===== src/rtl/fetch_unit.sv =====
// rtl/fetch_unit.sv - instruction fetch with prefetch queue, branch target table and halt
module fetch_unit #(
   parameter int P = 12,
   parameter int W = 9,
   parameter int T = 4,
   parameter int Q = 2,
   parameter int C = 16
) (
   input  logic         Clk,
   input  logic         Reset,
   output logic [P-1:0] RomAddr,
   input  logic [W-1:0] RomData,
   input  logic         Stall,
   input  logic         BranchEn,
   input  logic [T-1:0] TargSel,
   input  logic         Halt,
   input  logic         LutWe,
   input  logic [T-1:0] LutAddr,
   input  logic [P-1:0] LutData,
   output logic [W-1:0] InstOut,
   output logic [P-1:0] InstPC,
   output logic         InstValid,
   output logic         Done,
   output logic [C-1:0] CycleCt
);

   localparam int QW = (Q > 1) ? $clog2(Q) : 1;
   localparam int CW = $clog2(Q + 1);

   typedef enum logic {RUN, HALTED} fetchState;

   fetchState       state;
   logic [P-1:0]    fetchPc;
   logic [QW-1:0]   head;
   logic [QW-1:0]   tail;
   logic [CW-1:0]   count;
   logic [W-1:0]    qData [Q];
   logic [P-1:0]    qPc [Q];
   logic [P-1:0]    targTable [2**T];

   logic consume;
   logic branchTaken;
   logic haltTaken;
   logic push;

   function automatic logic [QW-1:0] bump(input logic [QW-1:0] idx);
      return (idx == QW'(Q - 1)) ? '0 : idx + QW'(1);
   endfunction

   assign InstValid   = (count != '0);
   assign consume     = InstValid & ~Stall;
   assign branchTaken = consume & BranchEn & ~Halt;
   assign haltTaken   = consume & Halt;
   // A full queue can still accept a fetch when the head leaves the same cycle.
   assign push        = (state == RUN) & ((count < CW'(Q)) | consume) & ~branchTaken & ~haltTaken;

   assign RomAddr = fetchPc;
   assign InstOut = qData[head];
   assign InstPC  = qPc[head];

   always_ff @(posedge Clk or posedge Reset) begin
      if (Reset) begin
         state   <= RUN;
         Done    <= 1'b0;
         fetchPc <= '0;
         head    <= '0;
         tail    <= '0;
         count   <= '0;
         CycleCt <= '0;
      end else if (state == RUN) begin
         if (CycleCt != '1)
            CycleCt <= CycleCt + C'(1);
         if (haltTaken) begin
            state <= HALTED;
            Done  <= 1'b1;
            head  <= '0;
            tail  <= '0;
            count <= '0;
         end else if (branchTaken) begin
            fetchPc <= targTable[TargSel];
            head    <= '0;
            tail    <= '0;
            count   <= '0;
         end else begin
            if (push) begin
               tail    <= bump(tail);
               fetchPc <= fetchPc + P'(1);
            end
            if (consume)
               head <= bump(head);
            if (push && !consume)
               count <= count + CW'(1);
            else if (consume && !push)
               count <= count - CW'(1);
         end
      end
   end

   // Queue payload needs no reset: entries are only read while count says they are live.
   always_ff @(posedge Clk) begin
      if (push) begin
         qData[tail] <= RomData;
         qPc[tail]   <= fetchPc;
      end
   end

   // A branch reading the entry being written sees the old value (read before the edge).
   always_ff @(posedge Clk or posedge Reset) begin
      if (Reset) begin
         for (int i = 0; i < 2**T; i++)
            targTable[i] <= '0;
      end else if (LutWe) begin
         targTable[LutAddr] <= LutData;
      end
   end

endmodule


===== config.mk =====
export PLATFORM = asap7
export DESIGN_NAME = fetch_unit
export DESIGN_NICKNAME = d
export VERILOG_FILES = /design/src/rtl/fetch_unit.sv
export SDC_FILE = /design/constraint.sdc
export NUM_CORES = 1
export LEC_CHECK = 0
export ABC_AREA = 1
export BUFFER_PORTS_ARGS = -buffer_cell BUFx4_ASAP7_75t_R
export CAP_MARGIN = 20
export CORE_MARGIN = 1
export CORE_UTILIZATION = 40
export CORNER = WC
export DETAILED_ROUTE_END_ITERATION = 16
export GPL_ROUTABILITY_DRIVEN = 0
export PLACE_DENSITY = 0.57
export SYNTH_ARGS = -nofsm -noshare
export SYNTH_HDL_FRONTEND = slang
export SYNTH_SLANG_ARGS = --single-unit

===== constraint.sdc =====
# times in ps, capacitances in fF
create_clock -name Clk -period 1480 [get_ports Clk]
set_input_delay 74 -clock Clk [delete_from_list [all_inputs] [get_ports Clk]]
set_output_delay 74 -clock Clk [all_outputs]
set_load 5 [all_outputs]

===== asap7_excerpts/config.mk =====
# From asap7/config.mk (excerpt)
# A value set with ?= is a default, which the design's own settings replace.
export DONT_USE_CELLS          = *x1p*_ASAP7* *xp*_ASAP7*
export DONT_USE_CELLS          += SDF* ICG*
export MIN_ROUTING_LAYER       ?= M2
export MIN_CLK_ROUTING_LAYER   ?= M4
export MAX_ROUTING_LAYER       ?= M7

===== asap7_excerpts/tech.lef =====
# From asap7/lef/asap7_tech_1x_201209.lef (excerpt)
LAYER M2
  TYPE ROUTING ;
  DIRECTION HORIZONTAL ;
  WIDTH 0.018 ;
  PITCH 0.045 0.036 ;
END M2
LAYER M3
  TYPE ROUTING ;
  DIRECTION VERTICAL ;
  PITCH 0.036 ;
  WIDTH 0.018 ;
END M3
LAYER M4
  TYPE ROUTING ;
  DIRECTION HORIZONTAL ;
  PITCH 0.048 ;
  WIDTH 0.024 ;
END M4
LAYER M5
  TYPE ROUTING ;
  DIRECTION VERTICAL ;
  PITCH 0.048 ;
  WIDTH 0.024 ;
END M5
LAYER M6
  TYPE ROUTING ;
  DIRECTION HORIZONTAL ;
  PITCH 0.064 ;
  WIDTH 0.032 ;
END M6
LAYER M7
  TYPE ROUTING ;
  DIRECTION VERTICAL ;
  PITCH 0.064 ;
  WIDTH 0.032 ;
  TYPE ROUTING ;
  DIRECTION VERTICAL ;
END M7
# From asap7/lef/asap7sc7p5t_28_R_1x_220121a.lef (excerpt)
SITE asap7sc7p5t
  CLASS CORE ;
  SIZE 0.054 BY 0.270 ;
END asap7sc7p5t

===== asap7_excerpts/setRC.tcl =====
# From asap7/setRC.tcl (excerpt)
# Resistance in kohm and capacitance in fF, per um of wire. Final timing uses extracted values instead.
set_layer_rc -layer M2 -resistance 4.62311E-02 -capacitance 1.84542E-01
set_layer_rc -layer M3 -resistance 3.63251E-02 -capacitance 1.53955E-01
set_layer_rc -layer M4 -resistance 2.03083E-02 -capacitance 1.89434E-01
set_layer_rc -layer M5 -resistance 1.93005E-02 -capacitance 1.71593E-01
set_layer_rc -layer M6 -resistance 1.18619E-02 -capacitance 1.76146E-01
set_layer_rc -layer M7 -resistance 1.25311E-02 -capacitance 1.47030E-01
set_wire_rc -signal -resistance 3.23151E-02 -capacitance 1.73323E-01
set_wire_rc -clock -resistance 5.13971E-02 -capacitance 1.44549E-01

===== asap7_excerpts/cells.lib =====
/* Parts of the Liberty data used for synthesis and timing (excerpt, values as in the source).
   Cells: for some kinds of gate, the type with the most total area after synthesis of the first
   run. Some cells of the worst setup path after layout of the first run are included. Some of that
   path's arcs have their delay table, with only the index points near the path's slews and loads.
   Where several tables fit an arc's edges, the slowest sets its delay; tables that set no delay on
   this path are left out. All files have the units and conditions of the first. Other cells,
   attributes and tables are omitted. */
/* asap7/lib/NLDM/asap7sc7p5t_AO_RVT_SS_nldm_211120.lib.gz */
library (asap7sc7p5t_AO_RVT_SS_nldm_211120) {
  delay_model : table_lookup;
  capacitive_load_unit (1,ff);
  leakage_power_unit : "1pW";
  time_unit : "1ps";
  voltage_unit : "1V";
  input_threshold_pct_fall : 50;
  input_threshold_pct_rise : 50;
  nom_temperature : 100;
  nom_voltage : 0.63;
  output_threshold_pct_fall : 50;
  output_threshold_pct_rise : 50;
  slew_lower_threshold_pct_fall : 10;
  slew_lower_threshold_pct_rise : 10;
  slew_upper_threshold_pct_fall : 90;
  slew_upper_threshold_pct_rise : 90;
  operating_conditions (PVT_0P63V_100C) {
    process : 1;
    temperature : 100;
    voltage : 0.63;
  }
  lu_table_template (delay_template_7x7_x1) {
    variable_1 : input_net_transition;
    variable_2 : total_output_net_capacitance;
  }
  cell (AO21x1_ASAP7_75t_R) {
    area : 0.08748;
    leakage_power () {
      value : 1595.57;
    }
    pin (Y) {
      direction : output;
      function : "(A1 * A2) + (B)";
      timing () {
        related_pin : "B";
        timing_sense : positive_unate;
        timing_type : combinational;
        when : "(!A1 * A2)";
        cell_rise (delay_template_7x7_x1) {
          index_1 ("20, 40, 80");
          index_2 ("1.44, 2.88, 5.76");
          values ( \
            "29.9268, 39.3891, 57.9067", \
            "35.6699, 45.143, 63.7159", \
            "43.681, 53.1996, 71.8767" \
          );
        }
      }
    }
    pin (A1) {
      direction : input;
      capacitance : 0.514506;
      rise_capacitance : 0.514506;
      fall_capacitance : 0.50706;
    }
    pin (A2) {
      direction : input;
      capacitance : 0.528252;
      rise_capacitance : 0.528014;
      fall_capacitance : 0.528252;
    }
    pin (B) {
      direction : input;
      capacitance : 0.529141;
      rise_capacitance : 0.525341;
      fall_capacitance : 0.529141;
    }
  }
}
/* asap7/lib/NLDM/asap7sc7p5t_INVBUF_RVT_SS_nldm_220122.lib.gz */
library (asap7sc7p5t_INVBUF_RVT_SS_nldm_211120) {
  lu_table_template (delay_template_7x7_x1) {
    variable_1 : input_net_transition;
    variable_2 : total_output_net_capacitance;
  }
  cell (BUFx2_ASAP7_75t_R) {
    area : 0.0729;
    pin (Y) {
      direction : output;
      function : "A";
      timing () {
        related_pin : "A";
        timing_sense : positive_unate;
        timing_type : combinational;
        cell_rise (delay_template_7x7_x1) {
          index_1 ("80, 160, 320");
          index_2 ("11.52, 23.04, 46.08, 92.16");
          values ( \
            "80.8792, 117.768, 191.583, 339.081", \
            "95.437, 132.318, 205.994, 353.48", \
            "115.442, 152.355, 226.391, 373.977" \
          );
        }
      }
    }
    pin (A) {
      direction : input;
      capacitance : 0.5065;
      rise_capacitance : 0.5065;
      fall_capacitance : 0.506375;
    }
  }
  cell (INVx3_ASAP7_75t_R) {
    area : 0.0729;
    pin (Y) {
      direction : output;
      function : "!A";
      timing () {
        related_pin : "A";
        timing_sense : negative_unate;
        timing_type : combinational;
        cell_rise (delay_template_7x7_x1) {
          index_1 ("80, 160, 320");
          index_2 ("2.88, 5.76, 11.52");
          values ( \
            "29.1648, 40.5314, 56.9898", \
            "38.4913, 54.226, 77.2966", \
            "50.1739, 71.7124, 103.946" \
          );
        }
      }
    }
    pin (A) {
      direction : input;
      capacitance : 1.64217;
      rise_capacitance : 1.64217;
      fall_capacitance : 1.6398;
    }
  }
}
/* asap7/lib/NLDM/asap7sc7p5t_OA_RVT_SS_nldm_211120.lib.gz */
library (asap7sc7p5t_OA_RVT_SS_nldm_211120) {
  lu_table_template (delay_template_7x7_x1) {
    variable_1 : input_net_transition;
    variable_2 : total_output_net_capacitance;
  }
  cell (OAI21x1_ASAP7_75t_R) {
    area : 0.11664;
    leakage_power () {
      value : 1909.21;
    }
    pin (Y) {
      direction : output;
      function : "(!A1 * !A2) + (!B)";
      timing () {
        related_pin : "B";
        timing_sense : negative_unate;
        timing_type : combinational;
        when : "(!A1 * A2)";
        cell_rise (delay_template_7x7_x1) {
          index_1 ("20, 40, 80");
          index_2 ("0.72, 1.44, 2.88");
          values ( \
            "13.127, 16.0985, 20.9088", \
            "17.3281, 21.4782, 27.9025", \
            "22.5273, 28.4069, 37.5461" \
          );
        }
      }
    }
    pin (A1) {
      direction : input;
      capacitance : 1.02824;
      rise_capacitance : 1.02824;
      fall_capacitance : 1.01848;
    }
    pin (A2) {
      direction : input;
      capacitance : 0.874367;
      rise_capacitance : 0.874367;
      fall_capacitance : 0.872499;
    }
    pin (B) {
      direction : input;
      capacitance : 1.16756;
      rise_capacitance : 1.16664;
      fall_capacitance : 1.16756;
    }
  }
}
/* asap7/lib/NLDM/asap7sc7p5t_SEQ_RVT_SS_nldm_220123.lib */
library (asap7sc7p5t_SEQ_RVT_SS_nldm_220123) {
  lu_table_template (delay_template_7x7) {
    variable_1 : input_net_transition;
    variable_2 : total_output_net_capacitance;
  }
  cell (DFFASRHQNx1_ASAP7_75t_R) {
    area : 0.37908;
    leakage_power () {
      value : 4004.39;
    }
    pin (QN) {
      direction : output;
      function : "IQN";
      timing () {
        related_pin : "CLK";
        timing_sense : non_unate;
        timing_type : rising_edge;
        cell_fall (delay_template_7x7) {
          index_1 ("20, 40");
          index_2 ("5.76, 11.52");
          values ( \
            "129.978, 162.66", \
            "136.878, 169.595" \
          );
        }
      }
    }
    pin (CLK) {
      direction : input;
      capacitance : 0.433982;
      rise_capacitance : 0.433982;
      fall_capacitance : 0.433396;
    }
    pin (D) {
      direction : input;
      capacitance : 0.527811;
      rise_capacitance : 0.527811;
      fall_capacitance : 0.521693;
    }
    pin (RESETN) {
      direction : input;
      capacitance : 0.704025;
      rise_capacitance : 0.704025;
      fall_capacitance : 0.701066;
    }
    pin (SETN) {
      direction : input;
      capacitance : 1.02641;
      rise_capacitance : 1.02641;
      fall_capacitance : 1.0259;
    }
    ff (IQN,IQNN) {
      clear : "!SETN";
      clocked_on : "CLK";
      next_state : "!D";
      preset : "!RESETN";
    }
  }
}
/* asap7/lib/NLDM/asap7sc7p5t_SIMPLE_RVT_SS_nldm_211120.lib.gz */
library (asap7sc7p5t_SIMPLE_RVT_SS_nldm_211120) {
  lu_table_template (delay_template_7x7_x1) {
    variable_1 : input_net_transition;
    variable_2 : total_output_net_capacitance;
  }
  cell (NAND2x1_ASAP7_75t_R) {
    area : 0.08748;
    leakage_power () {
      value : 1019.9;
    }
    pin (Y) {
      direction : output;
      function : "(!A) + (!B)";
      timing () {
        related_pin : "B";
        timing_sense : negative_unate;
        timing_type : combinational;
        cell_fall (delay_template_7x7_x1) {
          index_1 ("80, 160, 320");
          index_2 ("0.72, 1.44");
          values ( \
            "22.5577, 29.4689", \
            "28.3729, 38.0318", \
            "34.65, 47.8183" \
          );
        }
      }
    }
    pin (A) {
      direction : input;
      capacitance : 0.924899;
      rise_capacitance : 0.924899;
      fall_capacitance : 0.89242;
    }
    pin (B) {
      direction : input;
      capacitance : 0.924444;
      rise_capacitance : 0.924352;
      fall_capacitance : 0.924444;
    }
  }
  cell (NOR2x1_ASAP7_75t_R) {
    area : 0.08748;
    leakage_power () {
      value : 1352.53;
    }
    pin (Y) {
      direction : output;
      function : "(!A * !B)";
    }
    pin (A) {
      direction : input;
      capacitance : 0.940205;
      rise_capacitance : 0.913092;
      fall_capacitance : 0.940205;
    }
    pin (B) {
      direction : input;
      capacitance : 0.955654;
      rise_capacitance : 0.955654;
      fall_capacitance : 0.953931;
    }
  }
  cell (NOR2x2_ASAP7_75t_R) {
    area : 0.1458;
    pin (Y) {
      direction : output;
      function : "(!A * !B)";
      timing () {
        related_pin : "A";
        timing_sense : negative_unate;
        timing_type : combinational;
        cell_fall (delay_template_7x7_x1) {
          index_1 ("20, 40, 80, 160");
          index_2 ("5.76, 11.52, 23.04");
          values ( \
            "28.1682, 42.2903, 70.3239", \
            "35.8655, 49.7861, 77.8658", \
            "49.063, 65.4783, 93.3332", \
            "68.2918, 90.2638, 124.331" \
          );
        }
      }
    }
    pin (A) {
      direction : input;
      capacitance : 1.81013;
      rise_capacitance : 1.75854;
      fall_capacitance : 1.81013;
    }
    pin (B) {
      direction : input;
      capacitance : 1.92722;
      rise_capacitance : 1.92722;
      fall_capacitance : 1.9247;
    }
  }
}

The excerpt's cells in the synthesized netlist of the first run
{"lib_cell": "DFFASRHQNx1", "count": 226, "area_um2": 85.672}
{"lib_cell": "NAND2x1", "count": 207, "area_um2": 18.108}
{"lib_cell": "AO21x1", "count": 193, "area_um2": 16.884}
{"lib_cell": "OAI21x1", "count": 136, "area_um2": 15.863}
{"lib_cell": "NOR2x1", "count": 118, "area_um2": 10.323}
{"lib_cell": "BUFx2", "count": 115, "area_um2": 8.384}
{"lib_cell": "NOR2x2", "count": 1, "area_um2": 0.146}
{"lib_cell": "INVx3", "count": 1, "area_um2": 0.073}
{"lib_cell": "other types (21)", "count": 502, "area_um2": 54.850}
{"lib_cell": "all cells", "count": 1499, "area_um2": 210.302}

Worst setup path after layout of the first run, arc by arc
Extracted parasitics: loads include the wires, and delays are computed at the effective capacitance, not at the whole load.
{"block": "layout_launch", "path_type": "reg-to-reg", "launch_clk_at_ps": 124.1}
{"lib_cell": "DFFASRHQNx1", "pins": "CLK to QN", "edges": "rise to fall", "wire_delay_in_ps": 0.0, "input_transition_ps": 22.2, "load_fF": 8.35, "arc_delay_ps": 145.2}
{"lib_cell": "INVx3", "pins": "A to Y", "edges": "fall to rise", "wire_delay_in_ps": 0.4, "input_transition_ps": 115.5, "load_fF": 4.68, "arc_delay_ps": 41.4}
{"lib_cell": "AO21x1", "pins": "B to Y", "edges": "rise to rise", "wire_delay_in_ps": 0.3, "input_transition_ps": 53.9, "load_fF": 4.11, "arc_delay_ps": 55.7}
{"lib_cell": "NOR2x2", "pins": "A to Y", "edges": "rise to fall", "wire_delay_in_ps": 0.5, "input_transition_ps": 66.6, "load_fF": 13.67, "arc_delay_ps": 64.1}
{"lib_cell": "INVx2", "pins": "A to Y", "edges": "fall to rise", "wire_delay_in_ps": 3.3, "input_transition_ps": 87.2, "load_fF": 12.35, "arc_delay_ps": 74.3}
{"lib_cell": "AOI21x1", "pins": "B to Y", "edges": "rise to fall", "wire_delay_in_ps": 1.7, "input_transition_ps": 105.0, "load_fF": 0.52, "arc_delay_ps": 26.7}
{"lib_cell": "BUFx2", "pins": "A to Y", "edges": "fall to fall", "wire_delay_in_ps": 0.0, "input_transition_ps": 30.4, "load_fF": 17.90, "arc_delay_ps": 76.7}
{"lib_cell": "NAND2x2", "pins": "B to Y", "edges": "fall to rise", "wire_delay_in_ps": 1.1, "input_transition_ps": 103.7, "load_fF": 13.90, "arc_delay_ps": 88.1}
{"lib_cell": "BUFx2", "pins": "A to Y", "edges": "rise to rise", "wire_delay_in_ps": 2.2, "input_transition_ps": 122.7, "load_fF": 30.41, "arc_delay_ps": 144.1}
{"lib_cell": "NAND2x1", "pins": "B to Y", "edges": "rise to fall", "wire_delay_in_ps": 10.9, "input_transition_ps": 239.2, "load_fF": 1.26, "arc_delay_ps": 40.0}
{"lib_cell": "OAI21x1", "pins": "B to Y", "edges": "fall to rise", "wire_delay_in_ps": 0.1, "input_transition_ps": 55.9, "load_fF": 0.65, "arc_delay_ps": 18.9}
{"block": "layout_path_end", "arrival_ps": 920.1, "required_time_ps": 1575.2, "slack_ps": 655.1}

==> flow_summary.toml, run 1 <==
[setup_path]
r2r-start = "state$_DFF_PP0_"
r2r_cells = 10
critPathRequiredTime_ps = 1575
crit_chain = "INVx3 -> AO21x1 -> NOR2x2 -> INVx2 -> AOI21x1 -> BUFx2 -> NAND2x2 -> BUFx2 -> NAND2x1 -> OAI21x1"
critPathCaptureType = "flop"
cp-start-kind = "flop"
critPathMaxFanout = 30
crit_path_frequent_cell = "BUFx2"
cp_slowest_stage_delay_ps = 145
path_class = "reg2reg"
timing.reg2reg.setup_slack_ps = 655
slowest_stage = "DFFASRHQNx1"
r2r_end = "qData[0][8]$_DFFE_PP_"
arrival_ps = 920

[clocking]
cts_resized = 0
path_clk_slew_ps = 22
numCtsBuffers = 18
postCtsSetupBuffers = 0
htreeDepth = 1
ctsHoldBuffers = 9
cts_tree = "done"
cts-root-buf = "BUFx8"
insertion_delay_ps = 126
clkSinkCount = 268
cts_buffer_depth = 3

[sta]
post-route-min-period_ps = 825
slew_violations = 0
fin_skew_ps = 11.9
hold_violations = 0
timing.final.crit_share = 0.557
fin_hold_ws_ps = 10.2
tightest_slew_ps = 260
slew_headroom = 0.189
setup_viol = 0
max_freq_mhz = 1210
setup_tns_ps = 0
rsz0062_at_grt = "no"

[flow_run]
max-cap-violations = 0

[power]
ir_worst_vdd_mv = 0.870
p_leak_nw = 2210
power_density_nw_per_um2 = 2620
finalPower_mw = 0.614

[floorplan]
design.die.area_um2 = 621
die_y_um = 24.9
core_um2 = 519
rows = 84
die_x_um = 24.9
initial_core_util = 0.405
io_pins = 86

[logic_synthesis]
synth_top_area_cell = "DFFASRHQNx1"
synthTopCellsByArea = "DFFASRHQNx1 (41%), NAND2x1 (8.6%), AO21x1 (8.0%)"
synthDistinctLibCells = 29
synth_top_area_frac = 0.407
syn_area_um2 = 210
ys_warn_count = 1
avgSynthCellArea_um2 = 0.140
synth_cells = 1499
yosysSeqAreaShare = 0.466
ys_seq_elements = 268

[global_routing]
grt_pass1_wl_um = 7080
overflow = 0
grt_pass1_vias = 12543
grt_start_max_net_pins = 96
grtUsageTotal = 0.0888

[drt]
drtIter0Drc = 205
dr_total_vias = 13898
drcViolationCount = 0
drt_wl_total_um = 4570
routed_via_density = 7.23
post_drt_wl_per_cell_um = 2.38
postRouteAntennaNets = 0
drtPass1Iterations = 4

[finish]
fin_nets = 1776
n_fill_cell = 2673
area_growth_pct = 11.5
antennaDiodeCount = 0
layout-drive-gt1-share = 0.216

[place]
port_buffers = 85
dpl.hpwl_um = 2850

[outcome]
status = "finished, final reports clean"

[worst_hold_path]
min_path_type = "in2async"
placed cells by master, fill, tap and decap left out, drive strengths merged, types with 5 or more instances in the layout:
cell	netlist	routed
OA21	150	150
NAND2	209	209
NOR2	119	119
TIEHI	1	226
OR3	17	17
OAI21	136	136
DFFHQN	42	42
BUF	126	148
AND3	19	19
DFFASRHQN	226	226
AO21	193	193
AND2	47	47
XOR2	17	17
AOI21	76	76
AOI211	5	5
INV	107	113
NAND3	6	6
through the flow:
step                area, µm²  setup WS [ps]  instances  utilization
floorplan                 220            311       1724            -
global placement          227            673       1880        0.436
detailed placement        227            661       1880        0.436
CTS                       234            654       1921        0.451
global route              234            615       1921        0.451
finish                    234            655       1921        0.451
synth_stat cells:
master / n
INVx3: 1
BUFx6f: 3
INVx1: 105
BUFx3: 6
AND2x4: 1
TIEHIx1: 1
AOI21x1: 76
NAND2x2: 2
AND3x2: 1
BUFx2: 115
OR3x1: 17
OAI21x1: 136
NOR2x1: 118
DFFHQNx1: 42
AO21x1: 193
OR4x1: 1
NAND3x1: 6
DFFASRHQNx1: 226
AND4x1: 1
AOI211x1: 5
INVx2: 1
OAI22x1: 1
AND3x1: 18
NAND2x1: 207
NOR2x2: 1
OA21x2: 150
AND2x2: 46
BUFx5: 2
XOR2x2: 17
state kept, by name (all words and copies together), names as in the netlist, 2 cells and up:
signal / flops
targTable: 192
qPc: 24
CycleCt: 16
qData: 18
RomAddr: 12
count: 2
critical path: cells and delay by family (launching register included):
family / cells / cell delay [ps]
flip-flops: 1 / 145
buffers and inverters: 4 / 337
AND/OR/NAND/NOR: 3 / 192
AO/OA/AOI/OAI: 3 / 101
worst max-delay path by stage:
stage / start / to / cells after the start
after floorplan: Reset / CycleCt[0]$_DFFE_PP0P_ / 1
after global placement: state$_DFF_PP0_ / qData[0][6]$_DFFE_PP_ / 10
after detailed placement: state$_DFF_PP0_ / qPc[0][11]$_DFFE_PP_ / 10
after CTS: state$_DFF_PP0_ / qPc[0][11]$_DFFE_PP_ / 10
after global routing: state$_DFF_PP0_ / qData[0][6]$_DFFE_PP_ / 10
final: state$_DFF_PP0_ / qData[0][8]$_DFFE_PP_ / 10
area by class of cell:
| class | instances | area [µm²] | area share |
|---|---|---|---|
| clock buffers | 25 | 6.44 | 0.0275 |
| inverters | 107 | 4.84 | 0.0207 |
| tie cells | 226 | 9.89 | 0.0422 |
| clock inverters | 7 | 0.773 | 0.00330 |
| repair buffers | 123 | 11.6 | 0.0495 |
| flip-flops and latches | 268 | 97.9 | 0.418 |
| well taps | 168 | 4.90 | 0.0209 |
| multi-input cells | 997 | 98.0 | 0.418 |
power breakdown:
part           leakage (nW)  internal [mW]  switching (mW)
clock network           147         0.0726          0.0621
logic                  1350          0.104           0.111
registers               711          0.226          0.0368
total                  2210          0.402           0.210
layer usage:
| layer | vias to the layer above | wire [µm] | track usage |
|---|---|---|---|
| M7 | - | 0 | 0 |
| M6 | 0 | 0 | 0 |
| M5 | 0 | 84 | 0.0120 |
| M4 | 52 | 314 | 0.0141 |
| M3 | 651 | 2140 | 0.173 |
| M2 | 8051 | 2030 | 0.235 |
| M1 | 5144 | - | - |
cells by family after synthesis:
group,synth area share
simple gates,0.178
xor+xnor,0.0130
flops,0.466
buf+inv,0.0680
compound gates,0.276
other cells,0.000208
No activity file was read; power rests on OpenSTA's default activity.
==> run 2: changes to the inputs <==
--- a/config.mk
+++ b/config.mk
@@ -5,7 +5,7 @@
 export SDC_FILE = /design/constraint.sdc
 export NUM_CORES = 1
 export LEC_CHECK = 0
-export ABC_AREA = 1
+export ABC_AREA = 0
 export BUFFER_PORTS_ARGS = -buffer_cell BUFx4_ASAP7_75t_R
 export CAP_MARGIN = 20
 export CORE_MARGIN = 1
==> constraint.sdc (replaced) <==
# times in ps, capacitances in fF
create_clock -name Clk -period 840 [get_ports Clk]
set_input_delay 42 -clock Clk [delete_from_list [all_inputs] [get_ports Clk]]
set_output_delay 42 -clock Clk [all_outputs]
set_load 5 [all_outputs]
==> run 2 against run 1 <==
Against the previous run:
- critical path depth fell by 7
- die area fell by 4.0%
- total power rose by 74%
- core utilization rose by 1.0 points
- first-iteration DRC count rose by 80%
- synthesized cell count fell by 5.1%
- via count fell by 0.64%
- clock skew fell by 0.33 ps
- combinational power rose by 68%
==> flow_summary.toml, run 2 <==
[outcome]
status = "finished, final reports clean"

[setup_path]
r2r_end = "qPc[0][2]$_DFFE_PP_"
critPathMaxFanout = 30
timing.reg2reg.setup_slack_ps = 249
r2r-start = "count[1]$_DFFE_PP0P_"
critPathCaptureType = "primary output"
r2r_cells = 6
cp-start-kind = "flop"
arrival_ps = 558
critPathRequiredTime_ps = 798
path_class = "reg2out"

[clocking]
cts_resized = 0
clkSinkCount = 268
path_clk_slew_ps = 23
cts-root-buf = "BUFx8"
postCtsSetupBuffers = 0
ctsHoldBuffers = 36
insertion_delay_ps = 125
cts_buffer_depth = 3
cts_tree = "done"
htreeDepth = 1
numCtsBuffers = 18

[worst_hold_path]
hold_end = "count[1]$_DFFE_PP0P_"
min_path_cells = 5
min_path_type = "in2reg"
min_from = "BranchEn"

[finish]
antennaDiodeCount = 0
layout-drive-gt1-share = 0.342
utilization = 0.462
n_fill_cell = 2573
final_common_cell = "NAND2x1"
largest-register = "targTable"
fin_nets = 1732
largest_reg_flops = 192
top_regs = "targTable x192, qPc x24, qData x18"
fin_area_um2 = 229
mostFrequentLayoutCells = "NAND2x1 (270), OA21x2 (255), DFFASRHQNx1 (226), TIEHIx1 (226), INVx1 (120)"
area_growth_pct = 13.6

[sta]
max_freq_mhz = 1670
tightest_slew_ps = 273
rsz0062_at_grt = "no"
hold_violations = 0
timing.final.crit_share = 0.714
post-route-min-period_ps = 600
slew_violations = 0
setup_tns_ps = 0
setup_viol = 0
fin_hold_ws_ps = 5.42
slew_headroom = 0.146
fin_skew_ps = 11.6

[logic_synthesis]
synthDistinctLibCells = 34
synthTopCellsByArea = "DFFASRHQNx1 (43%), OA21x2 (13%), NAND2x1 (12%)"
yosysMostFrequentCell = "NAND2x1"
ys_seq_elements = 268
yosysSeqAreaShare = 0.487
avgSynthCellArea_um2 = 0.141
syn_area_um2 = 201
synth_top_area_cell = "DFFASRHQNx1"
ys_warn_count = 1
ys_top_cells_by_count = "NAND2x1 (270), OA21x2 (255), DFFASRHQNx1 (226)"
synth_cells = 1422
ys.flop_type = "DFFASRHQNx1"
async_flop_share = 0.843
synth_top_area_frac = 0.426

[drt]
drtIter0Drc = 369
drtPass1Iterations = 4
drt_wl_total_um = 4590
post_drt_wl_per_cell_um = 2.45
routed_via_density = 7.37
drcViolationCount = 0
dr_total_vias = 13809
postRouteAntennaNets = 0

[global_routing]
grt_pass1_wl_um = 6940
grtUsagem4 = 0.0143
grt_busiest_layer = "M2"
grt_util_m2 = 0.236
overflow = 0
grt_start_max_net_pins = 86
grtUsageTotal = 0.0919
grt_pass1_vias = 12117
global_route.usage.m3 = 0.186

[power]
p_leak_nw = 2240
ir_worst_vdd_mv = 1.82
power_density_nw_per_um2 = 4680

[place]
dpl.hpwl_um = 2910
port_buffers = 85
place_area_um2 = 218

[floorplan]
io_pins = 86
initial_core_util = 0.406
die_y_um = 24.4
design.die.area_um2 = 596
core_um2 = 495
rows = 82
die_x_um = 24.4

[flow_run]
max-cap-violations = 0
[run 2: layer usage]
metal  part of all wire  wire length [µm]
M7                    0                 0
M6                    0                 0
M5                0.018                84
M4                0.071               326
M3                 0.49              2240
M2                 0.42              1940
[run 2: final cells by class]
| cell class | instances | area (µm²) | area share |
|---|---|---|---|
| clock buffers | 28 | 7.33 | 0.0321 |
| clock inverters | 4 | 0.583 | 0.00255 |
| inverters | 123 | 5.50 | 0.0241 |
| multi-input cells | 916 | 89.3 | 0.391 |
| flip-flops and latches | 268 | 97.9 | 0.429 |
| well taps | 164 | 4.78 | 0.0209 |
| tie cells | 226 | 9.89 | 0.0433 |
| repair buffers | 144 | 13.2 | 0.0577 |
[run 2: where the power goes]
part | switching (mW) | total [mW] | internal (mW)
Combinational | 0.165 | 0.362 | 0.195
Clock | 0.109 | 0.254 | 0.145
Sequential | 0.0580 | 0.454 | 0.396
[run 2: logic make-up (layout without fill, tap and decap cells)]
kind of cell | count (synthesis) | count (layout) | synth area share
AO/OA/AOI/OAI | 477 | 477 | 0.247
XOR/XNOR | 11 | 11 | 0.00877
buffers and inverters | 237 | 299 | 0.0687
flip-flops | 268 | 268 | 0.487
other | 1 | 226 | 0.000218
AND/OR/NAND/NOR | 428 | 428 | 0.189
[run 2: worst max-delay path by stage]
stage / start / to / slack, ps / cells after the start
after floorplan: Reset / CycleCt[0]$_DFFE_PP0P_ / 264 / 1
after global placement: count[1]$_DFFE_PP0P_ / qPc[0][3]$_DFFE_PP_ / 265 / 6
after detailed placement: count[1]$_DFFE_PP0P_ / qPc[0][2]$_DFFE_PP_ / 257 / 6
after CTS: head$_DFFE_PP0P_ / InstPC[6] / 234 / 3
after global routing: head$_DFFE_PP0P_ / InstPC[11] / 209 / 4
final: head$_DFFE_PP0P_ / InstPC[6] / 240 / 3
[run 2: stage by stage]
stage / setup slack (ps) / power, mW / instances
after floorplan: 264 / 0.749 / 1647
after global placement: 265 / 0.818 / 1805
after detailed placement: 257 / 0.820 / 1805
after CTS: 234 / 1.08 / 1873
after global routing: 209 / 1.11 / 1873
final: 240 / 1.07 / 1873
[run 2: worst max-delay path, cell delays in order (launching register included)]
cell and delay [ps]:
DFFASRHQNx1 171, BUFx2 138, OA21x2 67, BUFx4 44
==> run 3: changes to the inputs <==
--- a/config.mk
+++ b/config.mk
@@ -13,7 +13,7 @@
 export CORNER = WC
 export DETAILED_ROUTE_END_ITERATION = 16
 export GPL_ROUTABILITY_DRIVEN = 0
-export PLACE_DENSITY = 0.57
+export PLACE_DENSITY = 0.59
 export SYNTH_ARGS = -nofsm -noshare
 export SYNTH_HDL_FRONTEND = slang
 export SYNTH_SLANG_ARGS = --single-unit
==> constraint.sdc (replaced) <==
# times in ps, capacitances in fF
create_clock -name Clk -period 534 [get_ports Clk]
set_input_delay 26.7 -clock Clk [delete_from_list [all_inputs] [get_ports Clk]]
set_output_delay 26.7 -clock Clk [all_outputs]
set_load 5 [all_outputs]
==> run 3 against run 2 <==
Against the previous run:
- clock-buffer cell count down 5
- clock power is 47% higher
- largest cell class unchanged
- setup slack worse by 200 ps
- critical path type is now reg2reg
==> flow_summary.toml, run 3 (synthesis gave the netlist of run 2 again) <==
[place]
place_area_um2 = 220
dpl.hpwl_um = 3000
preCtsSetupSlack_ps = 50.5
port_buffers = 85

[clocking]
insertion_delay_ps = 122
cts-root-buf = "BUFx8"
htreeDepth = 1
numCtsBuffers = 17
clkSinkCount = 268
path_clk_slew_ps = 23
postCtsSetupBuffers = 0
cts_tree = "done"
cts_buffer_depth = 3
ctsHoldBuffers = 57

[sta]
slew_headroom = 0.285
rsz0062_at_grt = "no"
post-route-min-period_ps = 490
fin_skew_ps = 9.96
hold_violations = 0
slew_violations = 0
setup_slack_ps = 43.7
tightest_slew_ps = 229
fin_hold_ws_ps = 3.87
max_freq_mhz = 2040
setup_viol = 0
timing.final.crit_share = 0.918
setup_tns_ps = 0

[floorplan]
io_pins = 86
die_y_um = 24.4
core_um2 = 495
design.die.area_um2 = 596
rows = 82
initial_core_util = 0.406
die_x_um = 24.4

[outcome]
status = "finished, final reports clean"

[finish]
largest_reg_flops = 192
layout-drive-gt1-share = 0.359
fin_area_um2 = 232
antennaDiodeCount = 0
fin_nets = 1781
mostFrequentLayoutCells = "NAND2x1 (270), OA21x2 (255), DFFASRHQNx1 (226), TIEHIx1 (226), INVx1 (120)"
final_common_cell = "NAND2x1"
area_growth_pct = 15.3
largest-register = "targTable"
top_regs = "targTable x192, qPc x24, qData x18"
n_fill_cell = 2551

[setup_path]
critPathMaxFanout = 24
cp-start-kind = "flop"
crit_chain = "AOI21x1 -> AND3x1 -> OR3x1 -> BUFx3 -> OA21x2"
cp_slowest_stage_delay_ps = 135
arrival_ps = 587
slowest_stage = "DFFASRHQNx1"
crit_family = "simple AND/OR/NAND/NOR gates"
critPathCaptureType = "flop"
path_class = "reg2reg"
critPathRequiredTime_ps = 630
path_buf_inv = 1

[drt]
postRouteAntennaNets = 0
drtPass1Iterations = 4
drtIter0Drc = 389
dr_total_vias = 13928
routed_via_density = 7.25
post_drt_wl_per_cell_um = 2.34
drt_wl_total_um = 4490
drcViolationCount = 0

[power]
power_density_nw_per_um2 = 7170
ir_worst_vdd_mv = 2.28
p_leak_nw = 2300

[global_routing]
grt_start_max_net_pins = 71
grt_pass1_vias = 12283
grt_pass1_wl_um = 6880
grtUsageTotal = 0.0905
overflow = 0

[worst_hold_path]
min_path_type = "in2reg"

[flow_run]
max-cap-violations = 0
-- run 3: worst min-delay path, delay by kind of cell --
| family | cells | cell delay, ps |
|---|---|---|
| buffers and inverters | 2 | 79 |
| AO/OA/AOI/OAI | 1 | 42 |
-- run 3: per-stage QoR --
stage | total power, mW | std cells | utilization
after floorplan | 1.18 | 1647 | -
after global placement | 1.29 | 1830 | 0.445
after detailed placement | 1.29 | 1830 | 0.445
after CTS | 1.67 | 1916 | 0.468
after global routing | 1.72 | 1920 | 0.468
final | 1.66 | 1920 | 0.468
-- run 3: per-layer routing --
| metal | track usage | wire (µm) | vias up |
|---|---|---|---|
| M7 | 0 | 0 | - |
| M6 | 0 | 0 | 0 |
| M5 | 0.0127 | 67 | 0 |
| M4 | 0.0130 | 324 | 57 |
| M3 | 0.182 | 2190 | 646 |
| M2 | 0.235 | 1910 | 8088 |
| M1 | - | - | 5137 |
-- run 3: worst paths after layout --
kind / start / endpoint / slack (ps) / depth (start not counted)
max: count[1]$_DFFE_PP0P_ / qPc[0][5]$_DFFE_PP_ / 44 / 5
min: LutData[6] / targTable[78]$_DFFE_PP0P_ / 4 / 3
max reg2reg: count[1]$_DFFE_PP0P_ / qPc[0][5]$_DFFE_PP_ / 44 / 5
min reg2reg: Done$_DFFE_PP0P_ / Done$_DFFE_PP0P_ / 82 / 1
max in group asynchronous: Reset / targTable[169]$_DFFE_PP0P_ / 383 / 6
min in group asynchronous: Reset / targTable[1]$_DFFE_PP0P_ / 12 / 5
-- run 3: final cells by class --
class                           count  area (µm²)  area share
Timing Repair Buffer              194        17.4      0.0750
Tap cell                          164        4.78      0.0206
Inverter                          123        5.57      0.0240
Sequential cell                   268        97.9       0.422
Clock buffer                       23        6.56      0.0283
Clock inverter                      6       0.423     0.00182
Multi-Input combinational cell    916        89.3       0.385
Tie cell                          226        9.89      0.0426
-- run 3: power breakdown --
group / internal (mW) / total, mW / switching [mW]
logic: 0.313 / 0.582 / 0.268
registers: 0.622 / 0.708 / 0.0846
clock network: 0.207 / 0.373 / 0.166
